**config.mk**
```make
export PLATFORM = asap7
export DESIGN_NAME = rgb_pwm
export DESIGN_NICKNAME = d
export VERILOG_FILES = /design/src/rtl/hsv_pkg.sv /design/src/rtl/rgb_pwm.sv
export SDC_FILE = /design/constraint.sdc
export NUM_CORES = 1
export LEC_CHECK = 0
export ABC_AREA = 1
export BUFFER_PORTS_ARGS = -buffer_cell BUFx2_ASAP7_75t_R
export CORE_MARGIN = 0.5
export CORE_UTILIZATION = 38
export CORNER = TC
export CTS_CLUSTER_DIAMETER = 40
export DETAILED_ROUTE_END_ITERATION = 7
export PLACE_DENSITY_LB_ADDON = 0.1
export SYNTH_ARGS = -nofsm -noshare
export SYNTH_HDL_FRONTEND = slang
export SYNTH_SLANG_ARGS = --single-unit
export TNS_END_PERCENT = 100
```
**constraint.sdc**
```tcl
# times in ps, capacitances in fF
create_clock -name clk -period 240 [get_ports clk]
set_input_delay 36 -clock clk [delete_from_list [all_inputs] [get_ports clk]]
set_output_delay 36 -clock clk [all_outputs]
set_load 1 [all_outputs]
```
**src/rtl/hsv_pkg.sv**
```systemverilog
// hsv_pkg: limits and types shared by the HSV control block and hsv_to_rgb.
package hsv_pkg;
    localparam logic [8:0] HUE_MAX    = 9'd360;
    localparam logic [8:0] SV_MAX     = 9'd100;
    localparam logic [8:0] SECTOR_DEG = 9'd60;
    localparam logic [7:0] RGB_MAX    = 8'd255;
    typedef logic [2:0] sector_t;
    typedef logic [7:0] rgb8_t;
endpackage

```
**src/rtl/rgb_pwm.sv**
```systemverilog
// rgb_pwm: 8-bit PWM for the RGB LED; duties latch only at period start.
module rgb_pwm
    import hsv_pkg::*;
#(
    parameter int PWM_DIV = 4
) (
    input  logic  clk,
    input  logic  reset,
    input  rgb8_t red,
    input  rgb8_t green,
    input  rgb8_t blue,
    output logic  pwm_r,
    output logic  pwm_g,
    output logic  pwm_b
);
    localparam int PW = PWM_DIV > 1 ? $clog2(PWM_DIV) : 1;
    logic [PW-1:0] pre;
    rgb8_t pwm_cnt, duty_r, duty_g, duty_b;
    logic tc;
    assign tc = pre == PW'(PWM_DIV - 1);
    always_ff @(posedge clk or posedge reset) begin
        if (reset) begin
            pre     <= '0;
            pwm_cnt <= '0;
            duty_r  <= '0;
            duty_g  <= '0;
            duty_b  <= '0;
            pwm_r   <= 1'b0;
            pwm_g   <= 1'b0;
            pwm_b   <= 1'b0;
        end else begin
            pre <= tc ? '0 : pre + 1'b1;
            if (tc) pwm_cnt <= pwm_cnt + 1'b1;
            // loading only on the wrap keeps every period at one duty
            if (tc && pwm_cnt == RGB_MAX) begin
                duty_r <= red;
                duty_g <= green;
                duty_b <= blue;
            end
            pwm_r <= pwm_cnt < duty_r;
            pwm_g <= pwm_cnt < duty_g;
            pwm_b <= pwm_cnt < duty_b;
        end
    end
endmodule

```
-- Word level (Yosys, flattened, before mapping)
Index checks and enable logic that the tools add are counted.
- add/subtract/negate cells: 2
- multiply operators: 0
- divide/modulo/power cells: 0
- $lt $le $gt $ge: 3
- eq/ne operators: 2
- shifts and indexed selects: 0
- muxes and demuxes: 1
- bitwise logic cells: 0
- reduce and logical (&&, ||, !) cells: 1
- operator list (kind ; number):
    $lt A8 B8 Y1 ; 3
    $add A8 B1 Y8 const B ; 1
    $eq A8 B8 Y1 const B ; 1
    $add A2 B1 Y2 const B ; 1
    $eq A2 B2 Y1 const B ; 1
    $mux W2 ; 1
    $logic_and A1 B1 Y1 ; 1
- register bits after elaboration: 37
- bits in latches: 0
- bits in writable memories: 0
- memory bits (read-only): 0
- input port bits: 26
- output and inout bits: 3
- logic and storage cells: 17
- memories kept: 0

-- Depth between registers and ports, before layout
Gate-level depths: netlist of run 1.
- depth after elaboration: 2
- mapped depth: 8

-- Worst setup path before layout of run 1
Ideal clock, no wire load.
- path type: register to register
- start point: register pwm_cnt[2]
- end point: register duty_r[7]
- library setup time: 21.6 ps
- data arrival time: 237.7 ps
- slack: -19.3 ps
- cell stages (with the launch flop): 8
- path buffers: 1
- clock period less this slack: 259.3 ps
- cells stage by stage: DFFASRHQNx1 > INVx2 > NAND3x1 > NOR2x1 > NAND3x2 > BUFx6f > OAI21x1 > NAND2x2
- longest elaborated chain between the ends: 2
- RTL lines (element ; line ; RTL):
    start, declared ; rgb_pwm.sv:18 ; rgb8_t pwm_cnt, duty_r, duty_g, duty_b;
    start signal, assigned ; rgb_pwm.sv:33 ; if (tc) pwm_cnt <= pwm_cnt + 1'b1;
    $eq A8 B8 Y1 ; rgb_pwm.sv:35 ; if (tc && pwm_cnt == RGB_MAX) begin
    $logic_and A1 B1 Y1 ; rgb_pwm.sv:35 ;
    end signal, assigned ; rgb_pwm.sv:36 ; duty_r <= red;
    end, declared ; rgb_pwm.sv:18 ;
No other way between the ends.
A chain may end at the register's enable or synchronous reset.

-- Worst setup path in the final report of run 1
- start point: register pwm_cnt[1]
- end point: register duty_b[3]
- longest elaborated chain between the ends: 2
- RTL lines (element ; line ; RTL):
    $eq A8 B8 Y1 ; rgb_pwm.sv:35 ;
    $logic_and A1 B1 Y1 ; rgb_pwm.sv:35 ;
    end signal, assigned ; rgb_pwm.sv:38 ; duty_b <= blue;
    end, declared ; rgb_pwm.sv:18 ;
No other way between the ends.

==> qor.yml, run 1 <==
layout:
  finalNonFillerCells: 425
  diodes: 0
  post-route-util_pct: 49.4
  area.growth.synth_to_final_pct: 24.8
  nets: 380
  drive_above_1_share_pct: 41.9
global_route:
  grt_pass1_wl_um: 1070
  grt_pass1_vias: 2252
  grt_start_max_net_pins: 38
  grt-ovfl-total: 0
  grt_usage_pct: 6.91
detailed_routing:
  via_per_inst: 5.56
  routedWlPerCell_um: 1.48
  drtIter0Drc: 34
  drtPass1Iterations: 3
  m4WireLength_um: 30
  drc_errors: 0
  ant_nets: 0
  wl_m3_um: 313
  vias: 2364
  wl_um: 629
  routedLengthm2_um: 274
logic_synthesis:
  syn-cell-area_sq_um: 38.2
  synthAdderAreaFrac_pct: 3.78
  yosysSeqAreaShare_pct: 36.7
  synth_cell_types: 29
  synthSimpleGateAreaFrac_pct: 29.6
  ys_seq_elements: 37
  synth_warnings: 1
  syn_area_per_cell_sq_um: 0.155
  synthCells: 246
  yosys.area_share.xor_xnor_pct: 8.40
  synth_compound_area_share_pct: 11.6
  synth_comb_area_leader: "simple AND/OR/NAND/NOR gates"
place:
  portBuffers: 28
  pre_cts_ws_ps: -3.33
  place_inst: 392
  hpwlAfterDp_um: 473
  place_congestion: 0.516
setup_path:
  cp_cell_sequence: "BUFx3 > NOR2x2 > NAND3x2 > NOR3x2 > BUFx6f > NAND3x1 > NAND2x2"
  critPathMaxFanout: 9
  path_class: "reg -> reg"
  worstPathRequired_ps: 276
  crit_arrival_ps: 275
  slowest_stage: "DFFASRHQNx1"
  max_stage_delay_ps: 72
  cp-start-kind: "flop"
  endpoint_kind: "flop"
min_path:
  hold_class: "in -> reg"
timing:
  post-route-min-period_ps: 238
  fmax_mhz: 4200
  rsz0062_at_grt: "yes"
  fin_skew_ps: 5.50
  tightest_slew_ps: 115
  relSlewSlack_pct: 64.1
  worst_slack_ps: 1.70
  finalCritPeriodShare_pct: 99.3
  hold_slack_ps: 3.80
  drv_slew: 0
  finalSetupViolCount: 0
  hold_violations: 0
floorplanning:
  io_pins: 29
  initial_core_util_pct: 39.6
  die_w_um: 11.0
  die_h_um: 11.0
  placementRows: 36
  core_area_sq_um: 96.6
  die-area_sq_um: 122
pwr:
  power_w: 0.000265
  p_leak_nw: 44.0
  peakVddDrop_mv: 2.51
  p_per_area_nw_per_um2: 5550
cts:
  cts_buffer_depth: 2
  cts_tree: "built"
  clk_latency_ps: 53
  cts-htree-levels: 2
  root_buffer: "BUFx2"
  numCtsBuffers: 5
  cts.sinks: 37
  clk_pin_slew_ps: 34
job:
  drv_cap: 0
outcome:
  status: "completed"
per-layer routing:
metal	up-vias	GRT usage, %	part of all wire (%)
M7	-	0	0
M6	0	0	0
M5	0	1.67	1.7
M4	15	2.01	4.8
M3	67	13.7	50
M2	1340	16.4	44
M1	942	-	-
state kept, by name (all words and copies together) (netlist names):
signal / cells
pwm_b: 1
pwm_g: 1
pwm_r: 1
pre: 2
duty_r: 8
pwm_cnt: 8
duty_b: 8
duty_g: 8
logic make-up after synthesis:
kind of cell	after synthesis
other	1
buffers and inverters	50
DFF	37
adders and majority gates	11
xor gates and xnor gates	20
AOI/OAI and AO/OA	39
and+or+nand+nor	88
power by group:
group	leakage [nW]	internal [W]	switching, W	total, W
registers	7.24	0.000144	0	0.000144
logic	36.2	0.00000967	0.0000127	0.0000224
clock network	0.648	0.0000389	0.0000592	0.0000980
total	44.0	0.000193	0.0000719	0.000265
path summary, 6_finish.rpt:
kind | startpoint | to | slack, ps | cells after the start
min | blue[6] | duty_b[6] | 4 | 3
max reg2reg | pwm_cnt[1] | duty_b[3] | 2 | 7
min in group asynchronous | reset | duty_r[3] | 16 | 3
max in group asynchronous | reset | duty_g[7] | 190 | 3
max | pwm_cnt[1] | duty_b[3] | 2 | 7
min reg2reg | duty_g[1] | duty_g[1] | 66 | 3
critical path, delay by kind of cell, from the launching register on:
family | cells | cell delay (ps)
AND/OR/NAND/NOR | 5 | 87
flip-flops | 1 | 71
buffers and inverters | 2 | 61
per-stage QoR:
| step | instance area, sq um | TNS, ps |
|---|---|---|
| after floorplan | 39.8 | -325 |
| after global placement | 44.3 | -1.32 |
| after detailed placement | 44.3 | -10.1 |
| after CTS | 46.4 | -0.620 |
| after global routing | 47.7 | -34.4 |
| final | 47.7 | 0 |
repair_timing:
item,in CTS,in global routing
hold buffers,10,9
pin swaps,1,6
setup buffers,4,4
cloned,1,0
gates resized for setup,5,4
hold endpoints to repair,10,9
setup endpoints to repair,22,26
cells in the final DEF (no fill, tap or decap), types with 5 or more instances in the layout:
master       count
OA21x2           7
TIEHIx1         37
INVx1           33
BUFx6f           8
MAJx2           11
OAI21x1         26
NAND2x1         31
NOR2x1          10
DFFASRHQNx1     37
BUFx3           22
XNOR2x2         14
NAND3x2          5
XOR2x2           6
NAND3x1         22
BUFx2           52
NAND2x2         12
layout make-up:
class	count	area, sq um
Clock buffer	6	0.569
Sequential cell	37	14.0
Fill cell	529	48.9
Multi-Input combinational cell	158	20.7
Timing Repair Buffer	79	7.04
Inverter	36	1.65
Tap cell	72	2.10
Tie cell	37	1.62
cells in the mapped netlist:
master	count	area share [%]
BUFx2	1	0.19
BUFx5	1	0.31
NOR2x1	10	2.3
NOR3x2	2	1.5
NAND3x1	24	10
BUFx4	2	0.53
TIEHIx1	1	0.11
AOI22x1	2	0.76
INVx4	1	0.23
INVx1	33	3.8
NAND2x2	12	4.6
NAND2x1	31	7.1
OAI21x1	26	7.9
OA21x2	7	1.9
XNOR2x2	14	5.9
OR3x1	2	0.46
AO21x1	2	0.46
BUFx6f	5	1.9
INVx2	2	0.31
XOR2x2	6	2.5
AOI21x1	2	0.61
MAJx2	11	3.8
BUFx12f	3	2.1
AND4x1	1	0.27
BUFx3	2	0.46
NAND3x2	3	2.3
AND2x2	1	0.23
NOR2x2	2	0.76
DFFASRHQNx1	37	37
(Power assumes the default switching activity.)
==> inputs of run 2 (changes only) <==
--- a/config.mk
+++ b/config.mk
@@ -6,12 +6,13 @@
 export NUM_CORES = 1
 export LEC_CHECK = 0
 export ABC_AREA = 1
-export BUFFER_PORTS_ARGS = -buffer_cell BUFx2_ASAP7_75t_R
+export BUFFER_PORTS_ARGS = -buffer_cell BUFx3_ASAP7_75t_R
 export CORE_MARGIN = 0.5
 export CORE_UTILIZATION = 38
 export CORNER = TC
 export CTS_CLUSTER_DIAMETER = 40
 export DETAILED_ROUTE_END_ITERATION = 7
+export GPL_TIMING_DRIVEN = 0
 export PLACE_DENSITY_LB_ADDON = 0.1
 export SYNTH_ARGS = -nofsm -noshare
 export SYNTH_HDL_FRONTEND = slang
==> qor.yml, run 2 (same netlist as run 1, synthesis figures left out) <==
timing:
  relSlewSlack_pct: 63.2
  fin_skew_ps: 5.38
  fmax_mhz: 4140
  tightest_slew_ps: 118
  finalCritPeriodShare_pct: 101
  rsz0062_at_grt: "yes"
  post-route-min-period_ps: 242
  finalSetupViolCount: 4
  drv_slew: 0
  hold_violations: 0
  worst_slack_ps: -1.77
cts:
  clk_pin_slew_ps: 35
  cts.sinks: 37
  numCtsBuffers: 5
  cts_tree: "built"
  clk_latency_ps: 53
  cts_buffer_depth: 2
  cts-htree-levels: 2
  root_buffer: "BUFx2"
place:
  portBuffers: 28
  place_area_sq_um: 44.7
  place_congestion: 0.504
  hpwlAfterDp_um: 472
pwr:
  p_sw_share_pct: 26.9
  p_switching_w: 0.0000729
  power_w: 0.000270
  p_leak_nw: 50.8
  p_per_area_nw_per_um2: 5350
  seq_power_share_pct: 53.3
  intPower_w: 0.000197
  peakVddDrop_mv: 2.26
  pwr-share-clk_pct: 36.4
  combPwrFrac_pct: 10.3
layout:
  fillCellCount: 518
  drive_above_1_share_pct: 45.4
  nets: 394
  mostFrequentLayoutCell: "BUFx3"
  area.growth.synth_to_final_pct: 32.4
  final_area_sq_um: 50.6
  final_cell_mix: "BUFx3, DFFASRHQNx1, TIEHIx1, INVx1, NAND2x1"
  diodes: 0
detailed_routing:
  drc_errors: 0
  routedWlPerCell_um: 1.55
  ant_nets: 0
  via_per_inst: 5.51
  vias: 2426
  wl_um: 684
  drtIter0Drc: 10
  drtPass1Iterations: 2
setup_path:
  endpoint_kind: "flop"
  worstPathRequired_ps: 278
  slowest_stage: "DFFASRHQNx1"
  timing.rr.end: "pwm_cnt[6]"
  crit_arrival_ps: 280
  cp.depth: 7
  cp_cell_sequence: "BUFx3 > NOR3x2 > NAND3x2 > NOR3x2 > BUFx6f > BUFx6f > XOR2x2"
  path_class: "reg -> reg"
  crit_family: "flip-flops"
  r2r_setup_slack_ps: -2
  reg2reg_depth: 7
  critPathMaxFanout: 3
  max_stage_delay_ps: 66
  cp_num_buf_inv: 3
  r2r-start: "pwm_cnt[0]"
  cp-start-kind: "flop"
global_route:
  grt_pass1_wl_um: 1130
  grt_start_max_net_pins: 16
  grt_pass1_vias: 2319
  grt_usage_pct: 7.49
  grt-ovfl-total: 0
floorplanning:
  initial_core_util_pct: 39.6
  die_h_um: 11.0
  die-area_sq_um: 122
  core_area_sq_um: 96.6
  placementRows: 36
  die_w_um: 11.0
  io_pins: 29
job:
  drv_cap: 0
outcome:
  violations: "setup timing"
  status: "complete, but fails checks"
min_path:
  hold_class: "in -> async"
## run 2: per-stage QoR
step	hold slack, ps	setup TNS [ps]	setup WS (ps)	instances	utilization [%]
detailed placement	61.5	-976	-48.3	384	46.3
finish	0.442	-4.34	-1.77	440	52.4
global placement	61.4	-961	-47.2	382	45.9
global route	0.499	-146	-8.27	440	52.4
CTS	0.461	-1.09	-0.440	433	51.4
floorplan	44.0	-325	-19.3	282	-
## run 2: power groups by stage
stage | combinational [W] | sequential [W] | clock [W]
floorplan | 0.00000695 | 0.000150 | 0
global placement | 0.0000191 | 0.000150 | 0
detailed placement | 0.0000210 | 0.000149 | 0
CTS | 0.0000259 | 0.000144 | 0.000101
global route | 0.0000295 | 0.000144 | 0.000105
finish | 0.0000278 | 0.000144 | 0.0000984
## run 2: how the worst max path moves through the flow
| stage | start | end | slack, ps |
|---|---|---|---|
| 2_1_floorplan | pwm_cnt[2] | duty_r[7] | -19 |
| 3_3_place_gp | pwm_cnt[2] | duty_g[3] | -47 |
| 3_5_place_dp | pwm_cnt[2] | duty_g[3] | -48 |
| 4_1_cts | pwm_cnt[0] | duty_b[0] | -0.4 |
| 5_1_grt | pwm_cnt[0] | pwm_cnt[6] | -8 |
| 6_report | pwm_cnt[0] | pwm_cnt[6] | -2 |
## run 2: repair_timing
item | 4_1_cts | 5_1_grt
hold buffers | 17 | 6
cloned | 4 | 0
setup buffers | 21 | 1
pin swaps | 13 | 18
resized for setup | 17 | 5
hold endpoints to repair | 17 | 6
setup endpoints to repair | 27 | 28
## run 2: final cells by class
class	instances	area, sq um	area share, %
tie	37	1.62	3.20
clock buffer	7	0.612	1.21
inverter	36	1.66	3.29
sequential	37	14.0	27.7
buffer	14	2.13	4.21
multi-input combinational	158	20.9	41.3
timing repair buffer	79	7.52	14.9
tap	72	2.10	4.15
## run 2: routing by layer
| metal | wire length [um] | vias to the layer above | GRT usage [%] |
|---|---|---|---|
| M1 | - | 970 | - |
| M2 | 288 | 1358 | 18.0 |
| M3 | 350 | 82 | 15.2 |
| M4 | 34 | 16 | 1.84 |
| M5 | 11 | 0 | 1.53 |
| M6 | 0 | 0 | 0 |
| M7 | 0 | - | 0 |
## run 2: worst reg2reg max path: cells and delay by family, from the launching register on
kind	cells	stage delay, ps
flops	1	66
buf+inv	3	65
simple gates	3	66
xor+xnor	1	30
==> inputs of run 3 (changes only) <==
--- a/config.mk
+++ b/config.mk
@@ -6,7 +6,7 @@
 export NUM_CORES = 1
 export LEC_CHECK = 0
 export ABC_AREA = 1
-export BUFFER_PORTS_ARGS = -buffer_cell BUFx3_ASAP7_75t_R
+export BUFFER_PORTS_ARGS = -buffer_cell BUFx2_ASAP7_75t_R
 export CORE_MARGIN = 0.5
 export CORE_UTILIZATION = 38
 export CORNER = TC
@@ -14,6 +14,7 @@
 export DETAILED_ROUTE_END_ITERATION = 7
 export GPL_TIMING_DRIVEN = 0
 export PLACE_DENSITY_LB_ADDON = 0.1
+export SKIP_LAST_GASP = 1
 export SYNTH_ARGS = -nofsm -noshare
 export SYNTH_HDL_FRONTEND = slang
 export SYNTH_SLANG_ARGS = --single-unit
==> constraint.sdc (replaced) <==
# times in ps, capacitances in fF
create_clock -name clk -period 240 [get_ports clk]
set_input_delay 12 -clock clk [delete_from_list [all_inputs] [get_ports clk]]
set_output_delay 12 -clock clk [all_outputs]
set_load 1 [all_outputs]
==> qor.yml, run 3 (same netlist as run 1, synthesis figures left out) <==
outcome:
  violations: "setup timing"
  status: "complete, but fails checks"
layout:
  fillCellCount: 547
  seq_area_sq_um: 14.0
  finalNonFillerCells: 462
  nets: 415
  post-route-util_pct: 53.4
  final_area_sq_um: 51.5
  diodes: 0
  drive_above_1_share_pct: 47.4
  multi_input_area_sq_um: 20.6
  final_cell_mix: "BUFx2, DFFASRHQNx1, TIEHIx1, INVx1, NAND2x1"
  area.growth.synth_to_final_pct: 34.9
  mostFrequentLayoutCell: "BUFx2"
floorplanning:
  die-area_sq_um: 122
  initial_core_util_pct: 39.6
  placementRows: 36
  die_h_um: 11.0
  io_pins: 29
  die_w_um: 11.0
  core_area_sq_um: 96.6
global_route:
  grt_pass1_wl_um: 1150
  grt_usage_pct: 7.49
  grt-ovfl-total: 0
  grt_pass1_vias: 2397
  grt_start_max_net_pins: 16
timing:
  rsz0062_at_grt: "yes"
  worst_slack_ps: -5.01
  fmax_mhz: 4080
  tightest_slew_ps: 102
  drv_slew: 0
  fin_skew_ps: 4.73
  finalCritPeriodShare_pct: 102
  finalSetupViolCount: 22
  post-route-min-period_ps: 245
  hold_violations: 0
  hold_slack_ps: 7.05
  relSlewSlack_pct: 68.0
detailed_routing:
  drtPass1Iterations: 2
  via_per_inst: 5.40
  ant_nets: 0
  wl_m3_um: 368
  drc_errors: 0
  top_layer: "M5"
  routedWlPerCell_um: 1.48
  m4WireLength_um: 21
  wl_um: 683
  drtIter0Drc: 19
  routedLengthm2_um: 283
  vias: 2497
setup_path:
  endpoint_kind: "flop"
  path_class: "reg -> reg"
  crit_arrival_ps: 282
  cp.depth: 8
  cp_num_buf_inv: 2
  reg2reg_depth: 8
  critPathMaxFanout: 5
  worstPathRequired_ps: 277
  cp-start-kind: "flop"
  max_stage_delay_ps: 69
  crit_family: "simple AND/OR/NAND/NOR gates"
  slowest_stage: "DFFASRHQNx1"
  cp_cell_sequence: "BUFx3 > NOR2x2 > NAND3x1 > NOR2x1 > NAND3x2 > BUFx6f > OAI21x1 > NAND2x2"
place:
  place_area_sq_um: 44.3
  place_congestion: 0.505
  place_inst: 384
  portBuffers: 28
  hpwlAfterDp_um: 474
pwr:
  peakVddDrop_mv: 2.07
  p_per_area_nw_per_um2: 5940
  p_leak_nw: 50.3
  power_w: 0.000306
cts:
  root_buffer: "BUFx2"
  cts_tree: "built"
  cts_buffer_depth: 2
  clk_pin_slew_ps: 36
  numCtsBuffers: 5
  cts.sinks: 37
  clk_latency_ps: 54
  cts-htree-levels: 2
min_path:
  hold_class: "in -> async"
job:
  drv_cap: 0
## run 3: cell types whose count changed in the layout (fill, tap and decap cells not counted), sizes merged
cell / previous run / this run
BUF: 100 / 122
## run 3: metrics by stage
stage | worst slack (ps) | setup TNS [ps]
2_1_floorplan | -19.3 | -325
3_3_place_gp | -47.8 | -969
3_5_place_dp | -48.3 | -990
4_1_cts | -6.63 | -99.6
5_1_grt | -18.2 | -350
6_report | -5.01 | -59.2
## run 3: path summary, 6_finish.rpt
kind,from,slack (ps),to
max in group asynchronous,reset,155,duty_g[6]
max reg2reg,pwm_cnt[0],-5,duty_g[7]
max,pwm_cnt[0],-5,duty_g[7]
min in group clk,green[0],8,duty_g[0]
min reg2reg,duty_r[1],67,duty_r[1]
min,reset,7,duty_r[2]
## run 3: timing repair
action                     4_1_cts  5_1_grt
setup endpoints to repair       27       27
pin swaps                       13       10
cloned                           4        0
hold buffers                    50        0
setup buffers                   15        1
resized for setup               13        1
hold endpoints to repair        32        0
## run 3: cell type report
cell class	instances	area share, %
Timing Repair Buffer	100	16.6
Multi-Input combinational cell	158	40.0
Tie cell	37	3.14
Tap cell	72	4.07
Buffer	14	4.07
Inverter	36	3.20
Sequential cell	37	27.2
Clock buffer	8	1.78
## run 3: worst register-to-register path, stage delays in order, from the launching register on
cell         delay [ps]
DFFASRHQNx1          69
BUFx3                25
NOR2x2               11
NAND3x1              15
NOR2x1               21
NAND3x2              30
BUFx6f               29
OAI21x1              14
NAND2x2              15
## run 3: per-layer routing
metal | track usage, % | up-vias
M1 | - | 1014
M2 | 17.3 | 1403
M3 | 15.9 | 63
M4 | 1.58 | 17
M5 | 1.46 | 0
M6 | 0 | 0
M7 | 0 | -
## run 3: where the power goes
part | switching (W) | internal [W] | leakage (nW)
Combinational | 0.0000150 | 0.0000175 | 41.9
Clock | 0.0000633 | 0.0000664 | 1.13
Sequential | 0 | 0.000144 | 7.24
Total | 0.0000782 | 0.000228 | 50.3
